[src/rtl/div_seq.sv]
// Multi-cycle restoring divider with a start/busy/done handshake, runtime signed mode,
// and divide-by-zero / signed-overflow flags. All outputs come straight from registers.
module div_seq #(
    parameter int WIDTH  = 8,
    parameter bit SIGNED = 1'b1
) (
    input  logic             clk,
    input  logic             rst,
    input  logic             start,
    input  logic             sgn,
    input  logic [WIDTH-1:0] a,
    input  logic [WIDTH-1:0] b,
    output logic             busy,
    output logic             done,
    output logic [WIDTH-1:0] quo,
    output logic [WIDTH-1:0] rem,
    output logic             dz,
    output logic             ovf
);

    localparam int CW = (WIDTH > 2) ? $clog2(WIDTH) : 1;
    localparam logic [CW-1:0]    CNT_LAST = CW'(WIDTH - 1);
    localparam logic [WIDTH-1:0] MIN_V    = {1'b1, {(WIDTH-1){1'b0}}};

    typedef enum logic [1:0] {
        S_IDLE = 2'd0,
        S_CALC = 2'd1,
        S_FIX  = 2'd2
    } state_t;

    state_t           state_r, state_nxt_s;
    logic [CW-1:0]    count_r;
    logic [WIDTH-1:0] dvd_r;        // dividend magnitude, quotient bits shift in at the LSB
    logic [WIDTH:0]   dvs_r;
    logic [WIDTH-1:0] prem_r;
    logic [WIDTH-1:0] a_raw_r;
    logic             neg_q_r, neg_r_r, dz_pend_r, ovf_pend_r;
    logic             busy_r, done_r, dz_r, ovf_r;
    logic [WIDTH-1:0] quo_r, rem_r;

    logic             sgn_eff_s, a_neg_s, b_neg_s, qbit_s;
    logic [WIDTH-1:0] a_mag_s, diff_s;
    logic [WIDTH:0]   b_mag_s, prem_shift_s;

    // Sign-extend then negate, so the magnitude of MIN is exact in WIDTH+1 bits.
    function automatic logic [WIDTH:0] mag_ext(input logic [WIDTH-1:0] v, input logic neg);
        logic [WIDTH:0] ext;
        ext = {v[WIDTH-1] & neg, v};
        if (neg) begin
            mag_ext = ~ext + {{WIDTH{1'b0}}, 1'b1};
        end else begin
            mag_ext = ext;
        end
    endfunction

    // Operand conditioning and one restoring-division step.
    always_comb begin
        sgn_eff_s    = SIGNED & sgn;
        a_neg_s      = sgn_eff_s & a[WIDTH-1];
        b_neg_s      = sgn_eff_s & b[WIDTH-1];
        b_mag_s      = mag_ext(b, b_neg_s);
        if (a_neg_s) begin
            a_mag_s = {WIDTH{1'b0}} - a;
        end else begin
            a_mag_s = a;
        end
        prem_shift_s = {prem_r, dvd_r[WIDTH-1]};
        qbit_s       = (prem_shift_s >= dvs_r);
        diff_s       = prem_shift_s[WIDTH-1:0] - dvs_r[WIDTH-1:0];
    end

    // Next-state logic.
    always_comb begin
        state_nxt_s = state_r;
        case (state_r)
            S_IDLE: begin
                if (start) begin
                    state_nxt_s = (b == {WIDTH{1'b0}}) ? S_FIX : S_CALC;
                end else begin
                    state_nxt_s = S_IDLE;
                end
            end
            S_CALC: begin
                if (count_r == CNT_LAST) begin
                    state_nxt_s = S_FIX;
                end else begin
                    state_nxt_s = S_CALC;
                end
            end
            S_FIX:   state_nxt_s = S_IDLE;
            default: state_nxt_s = S_IDLE;
        endcase
    end

    // State register.
    always_ff @(posedge clk or negedge rst) begin
        if (!rst) begin
            state_r <= S_IDLE;
        end else begin
            state_r <= state_nxt_s;
        end
    end

    // Datapath: operand capture, iteration, sign fix-up and result registers.
    always_ff @(posedge clk or negedge rst) begin
        if (!rst) begin
            count_r    <= {CW{1'b0}};
            dvd_r      <= {WIDTH{1'b0}};
            dvs_r      <= {(WIDTH+1){1'b0}};
            prem_r     <= {WIDTH{1'b0}};
            a_raw_r    <= {WIDTH{1'b0}};
            neg_q_r    <= 1'b0;
            neg_r_r    <= 1'b0;
            dz_pend_r  <= 1'b0;
            ovf_pend_r <= 1'b0;
            busy_r     <= 1'b0;
            done_r     <= 1'b0;
            quo_r      <= {WIDTH{1'b0}};
            rem_r      <= {WIDTH{1'b0}};
            dz_r       <= 1'b0;
            ovf_r      <= 1'b0;
        end else begin
            busy_r <= (state_nxt_s != S_IDLE);
            done_r <= 1'b0;
            case (state_r)
                S_IDLE: begin
                    if (start) begin
                        count_r    <= {CW{1'b0}};
                        dvd_r      <= a_mag_s;
                        dvs_r      <= b_mag_s;
                        prem_r     <= {WIDTH{1'b0}};
                        a_raw_r    <= a;
                        neg_q_r    <= a_neg_s ^ b_neg_s;
                        neg_r_r    <= a_neg_s;
                        dz_pend_r  <= (b == {WIDTH{1'b0}});
                        ovf_pend_r <= sgn_eff_s & (a == MIN_V) & (b == {WIDTH{1'b1}});
                    end else begin
                        count_r <= count_r;
                    end
                end
                S_CALC: begin
                    count_r <= count_r + {{(CW-1){1'b0}}, 1'b1};
                    dvd_r   <= {dvd_r[WIDTH-2:0], qbit_s};
                    if (qbit_s) begin
                        prem_r <= diff_s;
                    end else begin
                        prem_r <= prem_shift_s[WIDTH-1:0];
                    end
                end
                S_FIX: begin
                    done_r <= 1'b1;
                    if (dz_pend_r) begin
                        quo_r <= {WIDTH{1'b1}};
                        rem_r <= a_raw_r;
                        dz_r  <= 1'b1;
                        ovf_r <= 1'b0;
                    end else begin
                        quo_r <= neg_q_r ? ({WIDTH{1'b0}} - dvd_r) : dvd_r;
                        rem_r <= neg_r_r ? ({WIDTH{1'b0}} - prem_r) : prem_r;
                        dz_r  <= 1'b0;
                        ovf_r <= ovf_pend_r;
                    end
                end
                default: begin
                    count_r <= {CW{1'b0}};
                end
            endcase
        end
    end

    assign busy = busy_r;
    assign done = done_r;
    assign quo  = quo_r;
    assign rem  = rem_r;
    assign dz   = dz_r;
    assign ovf  = ovf_r;

endmodule

[config.mk]
export PLATFORM = asap7
export DESIGN_NAME = div_seq
export DESIGN_NICKNAME = d
export VERILOG_FILES = /design/src/rtl/div_seq.sv
export SDC_FILE = /design/constraint.sdc
export NUM_CORES = 1
export LEC_CHECK = 0
export BUFFER_PORTS_ARGS = -buffer_cell BUFx2_ASAP7_75t_R
export CAP_MARGIN = 25
export CELL_PAD_IN_SITES_DETAIL_PLACEMENT = 0
export CELL_PAD_IN_SITES_GLOBAL_PLACEMENT = 1
export CORE_UTILIZATION = 49
export CORNER = BC
export DETAILED_ROUTE_END_ITERATION = 10
export PLACE_DENSITY = 0.81
export SYNTH_ARGS = -nofsm -noshare
export SYNTH_HDL_FRONTEND = slang
export SYNTH_SLANG_ARGS = --single-unit
[constraint.sdc]
# times in ps, capacitances in fF
create_clock -name clk -period 340 [get_ports clk]
set_clock_uncertainty 15 [all_clocks]
set_input_delay 51 -clock clk [delete_from_list [all_inputs] [get_ports clk]]
set_output_delay 51 -clock clk [all_outputs]
set_load 5 [all_outputs]
# After elaboration in Yosys (flattened, before gate mapping)
# Index checks and enable logic that the tools add are counted.
# W data, S select, Z words.
# classes
eq_ne	6
mux	20
n_reduce_logical	7
order_cmp	1
addsub	6
n_bitwise	8
# ops
op	n
$mux W8	8
$pmux W8 S2	2
$sub A1 B8 Y8 const A	3
$eq A8 B8 Y1 const B	2
$add A9 B1 Y9 const B	1
$ge A9 B9 Y1	1
$mux W9	1
$not A9 Y9	1
$pmux W3 S3	1
$logic_not A8 Y1	1
$sub A8 B8 Y8	1
$mux W2	3
$reduce_and A2 Y1	3
$and A1 B1 Y1	5
$pmux W2 S2	1
$reduce_bool A2 Y1	2
$add A3 B1 Y3 const B	1
$eq A3 B3 Y1 const B	1
$mux W1	3
$mux W3	1
$eq A2 B1 Y1 const B	1
$eq A2 B2 Y1 const B	1
$logic_not A2 Y1	1
$ne A2 B2 Y1 const B	1
other kinds (2)	2
# word_totals
regBits	62
word_cells	64

# Logic depth before layout (Yosys ltp)
# logic_depth
depth_word	5
mapped_depth	9

# Worst setup path after synthesis
# Ideal clock, no wire load.
# synth_timing
path_type	reg2reg
startpoint	register prem_r[0]
endpoint	register prem_r[6]
stages_incl_launch_ff	9
slack_ps	91.3
required_ps	310.1
arrival_time_ps	218.8
cell_sequence	DFFASRHQNx1 -> INVx1 -> AO22x1 -> OA211x2 -> OA31x2 -> OAI21x1 -> BUFx6f -> OR3x1 -> AO32x1
# synth_between
elab_chain_cells	3
word_cells_on_any_way	4
classes_between	1 x add/sub; 1 x order compare; 2 x mux
# synth_lines
item	line	text
start: declaration	35	logic [WIDTH-1:0] prem_r;
start signal: assignment	110	prem_r <= {WIDTH{1'b0}};
start signal: assignment	131	prem_r <= {WIDTH{1'b0}};
start signal: assignment	145	prem_r <= diff_s;
$sub A8 B8 Y8 or $ge A9 B9 Y1 (tied branches)	69, 68	
$mux W8 (*)	144	if (qbit_s) begin
$pmux W8 S2 (*)	125	case (state_r)
# Every way passes the cells marked *; elsewhere a longest branch is shown, timed or not.
# A chain may end at the register's enable or synchronous reset.

# Worst setup path after layout
# layout_timing
startpoint	register prem_r[0]
endpoint	register prem_r[0]
# layout_between
elab_chain_cells	3
# layout_lines
item	line	text
$ge A9 B9 Y1	68	qbit_s = (prem_shift_s >= dvs_r);
$mux W8	144	
$pmux W8 S2	125	
# Every way passes these cells.

==> reports/results.tsv <==
stage	metric	value	unit
synth	synth-main-ff-cell	DFFASRHQNx1_ASAP7_75t_R	
timing	finalSetupTns	0	ps
global_routing	global_route.usage.total	8.06	%
synth	async_reset_ff_share	100	%
synth	avg_inst_size_synth	0.145	um2
clock_tree	cts.root.buffer_cell	BUFx2_ASAP7_75t_R	
critical_path	worstPathMaxFanout	13	
clock_tree	clkLatencyLatePin	48	ps
synth	post_synth_top_area_cell	DFFASRHQNx1_ASAP7_75t_R	
floorplanning	core	108	um2
clock_tree	cts.reportedPaths.clkPinSlew	25	ps
critical_path	critical_path.reg2reg.startpoint	prem_r[0]$_DFFE_PN0P_	
routing	drtPass1Iterations	4	
timing	count_of_endpoints_failing_hold_in_the_final_timing_report	0	
power_and_ir_drop	leakagePower	31.9	nW
synth	ys_top_cells_by_area	DFFASRHQNx1_ASAP7_75t_R (42%), XNOR2x2_ASAP7_75t_R (7.6%), AO21x1_ASAP7_75t_R (4.9%)	
clock_tree	tritoncts	built	
layout	finalNetCount	490	
clock_tree	cts.htree.levels	3	
timing	max_slew.worst_pin.slew	213	ps
placed_design	dp_cells	534	
routing	via_to_cell_ratio	6.76	
floorplanning	die-area	158	um2
timing	max_slew_margin	33.5	%
hold_path	hp-class	in -> reg	
clock_tree	cts.repair_timing.setup_buffer_count	0	
synth	top_cell_type_s_share_of_synthesized_area	42.2	%
global_routing	maximum_number_of_pins_on_one_net_before_global_route_repair	62	
critical_path	reg2regPathDepth	7	
floorplanning	die_height	12.6	um
timing	finalCriticalPeriod	286	ps
critical_path	regToRegSetupSlack	54	ps
synth	ys_top_cells_by_count	DFFASRHQNx1_ASAP7_75t_R (61), INVx1_ASAP7_75t_R (46), AO21x1_ASAP7_75t_R (31), XNOR2x2_ASAP7_75t_R (26), OAI21x1_ASAP7_75t_R (20)	
critical_path	worstSetupEndpoint	prem_r[0]$_DFFE_PN0P_	
status	outcome	finished, final reports clean	
timing	ratio_of_final_minimum_period_to_clock_period	84.0	%
synth	yosys.cell_types.count	38	
timing	setup_ws	54.2	ps
critical_path	start_kind	flip-flop	
timing	setup-violations-final	0	
timing	achievable-frequency	3.50	GHz
clock_tree	cts_made_buffers	9	
critical_path	timing_worst_setup_path_type	reg -> reg	
clock_tree	cts-hold-fix-buffers	0	
synth	synth.yosys.seq_area_share	42.2	%
timing	fin_worst_hold_slack	4.54	ps
power_and_ir_drop	ir_worst_vdd	0.0109	V
layout	fraction_of_final_layout_cells_with_drive_strength_greater_than_1	32.7	%
critical_path	cp_data_arrival_time	305	ps
layout	final_cell_count_no_fill	550	
power_and_ir_drop	power_per_cell_area	27000	nW/um2
placed_design	pre_cts_slack	56.8	ps
power_and_ir_drop	power_switching	0.709	mW
timing	grt_setup_unrepaired	false	
synth	ys.warnings.count	1	
routing	routed_wirelength	1.02	mm
critical_path	end_of_the_worst_register_to_register_path	prem_r[0]$_DFFE_PN0P_	
timing	finalMaxSlewViolations	0	
hold_path	hold-path-cell-count	2	
routing	drc_errors	0	
critical_path	critical_path_startpoint	prem_r[0]$_DFFE_PN0P_	
routing	dr_total_vias	3718	
routing	route.antenna.remaining_nets	0	
critical_path	worst_ep_required_time	360	ps
clock_tree	maximum_number_of_buffers_from_clock_root_to_sink	2	
floorplanning	chipWidth	12.6	um
power_and_ir_drop	power.share.sequential	35.7	%
routing	drt-wirelength-per-cell	1.85	um
floorplanning	placementRows	38	
layout	areaGrowthSynthToFinish	13.4	%
clock_tree	cts-resized-gates	0	
global_routing	grt_overflow_total	0	
placed_design	place.port_buffers	39	
clock_tree	clock-sinks	61	
synth	netlist_instances	379	
synth	count_of_state_elements_after_synthesis	61	
power_and_ir_drop	power_report.internal_total	0.971	mW
power_and_ir_drop	power.share.clock	9.5	%
floorplanning	io_pins	40	
placed_design	routability_cong	0.530	
global_routing	first_global_vias	3340	
routing	drt-initial-drc-count	129	
floorplanning	effective_utilization_at_floorplan	50.7	%
power_and_ir_drop	p_sw_share	42.2	%
critical_path	end_kind	flip-flop	
synth	syn-cell-area	54.8	um2
global_routing	grt_first_pass_wirelength	1.66	mm
power_and_ir_drop	pwr-share-comb	54.7	%
synth	post-synth-top-count-cell	DFFASRHQNx1_ASAP7_75t_R	
layout	antennaDiodeCount	0	
flow_run	cap_viol_max_count	0	
placed_design	place.detailed.hpwl	761	um
==> worst min path at each step <==
stage / startpoint / to / slack [ps]
floorplan: rst / a_raw_r[0]$_DFFE_PN0P_ / 19
finish: a[2] / a_raw_r[2]$_DFFE_PN0P_ / 5
global route: a[2] / a_raw_r[2]$_DFFE_PN0P_ / 0.8
global placement: ovf_pend_r$_DFFE_PN0P_ / ovf_pend_r$_DFFE_PN0P_ / 23
CTS: a[2] / a_raw_r[2]$_DFFE_PN0P_ / 3
detailed placement: ovf_pend_r$_DFFE_PN0P_ / ovf_pend_r$_DFFE_PN0P_ / 23
==> per-layer routing <==
layer / track usage, % / wire length [um] / up-vias
M3: 14.6 / 468 / 207
M4: 2.51 / 106 / 24
M1: - / - / 1421
M6: 0 / 0 / 0
M7: 0 / 0 / -
M5: 2.42 / 24 / 0
M2: 20.3 / 421 / 2066
==> critical path: stages, from the launching register on <==
cell,delay [ps]
DFFASRHQNx1_ASAP7_75t_R,66
INVx1_ASAP7_75t_R,22
AO22x1_ASAP7_75t_R,27
OA211x2_ASAP7_75t_R,30
OA31x2_ASAP7_75t_R,23
OAI21x1_ASAP7_75t_R,42
OR3x4_ASAP7_75t_R,30
AO32x1_ASAP7_75t_R,17
==> placed cells by master (no fill, tap or decap), types with 2 or more instances in the layout <==
cell type                 n
AO21x1_ASAP7_75t_R       31
AO22x1_ASAP7_75t_R        3
AND3x1_ASAP7_75t_R       16
OA222x2_ASAP7_75t_R       3
OR3x1_ASAP7_75t_R        19
NOR2x1_ASAP7_75t_R       12
AO221x1_ASAP7_75t_R       3
INVx4_ASAP7_75t_R         2
AND5x1_ASAP7_75t_R        2
AOI21x1_ASAP7_75t_R       7
XNOR2x2_ASAP7_75t_R      26
OA31x2_ASAP7_75t_R        3
OA211x2_ASAP7_75t_R      14
INVx3_ASAP7_75t_R         2
TIEHIx1_ASAP7_75t_R      61
OA21x2_ASAP7_75t_R       18
AOI22x1_ASAP7_75t_R       7
OR2x2_ASAP7_75t_R         9
OR3x2_ASAP7_75t_R         2
AO32x1_ASAP7_75t_R        9
OAI21x1_ASAP7_75t_R      20
DFFASRHQNx1_ASAP7_75t_R  61
XOR2x2_ASAP7_75t_R        6
INVx5_ASAP7_75t_R         2
BUFx2_ASAP7_75t_R        50
AND2x2_ASAP7_75t_R       12
NAND2x1_ASAP7_75t_R      16
INVx1_ASAP7_75t_R        46
==> through the flow <==
step	cell area, um2	utilization (%)	total power [mW]
6_report	62.1	57.5	1.68
5_1_grt	62.1	57.5	1.75
4_1_cts	62.1	57.5	1.69
3_5_place_dp	60.9	56.4	1.53
3_3_place_gp	60.9	56.4	1.52
2_1_floorplan	57.4	-	1.43
==> flip-flops by register name, indices dropped and copies added (netlist names), 2 cells and up <==
name and count:
a_raw_r 8, dvd_r 8, dvs_r 8, prem_r 8, quo 8, rem 8
count_r 3, state_r 2
==> cell type report <==
class	instances	area, um2
fillers	609	45.9
multi-input cells	248	27.8
flip-flops and latches	61	23.1
repair buffers	40	2.93
tie cells	61	2.67
well taps	76	2.22
inverters	48	2.17
clock buffers	11	0.802
clock inverters	5	0.423
==> cell families (layout without fill, tap and decap cells) <==
logic type | Yosys count | after routing | synth area share, %
other | 1 | 61 | 0.0798
and+or+nand+nor | 92 | 92 | 15.0
adders and majority gates | 2 | 2 | 0.612
xor gates and xnor gates | 33 | 33 | 9.68
DFF | 61 | 61 | 42.2
buffers and inverters | 69 | 104 | 7.02
AOI/OAI and AO/OA | 121 | 121 | 25.4
==> power by group through the flow <==
stage / registers (mW) / clock network (mW) / logic [mW]
after floorplan: 0.562 / 0 / 0.864
after global placement: 0.606 / 0 / 0.916
after detailed placement: 0.609 / 0 / 0.922
after CTS: 0.600 / 0.162 / 0.924
after global routing: 0.611 / 0.171 / 0.964
final: 0.600 / 0.160 / 0.920
No activity file was read; power rests on OpenSTA's default activity.
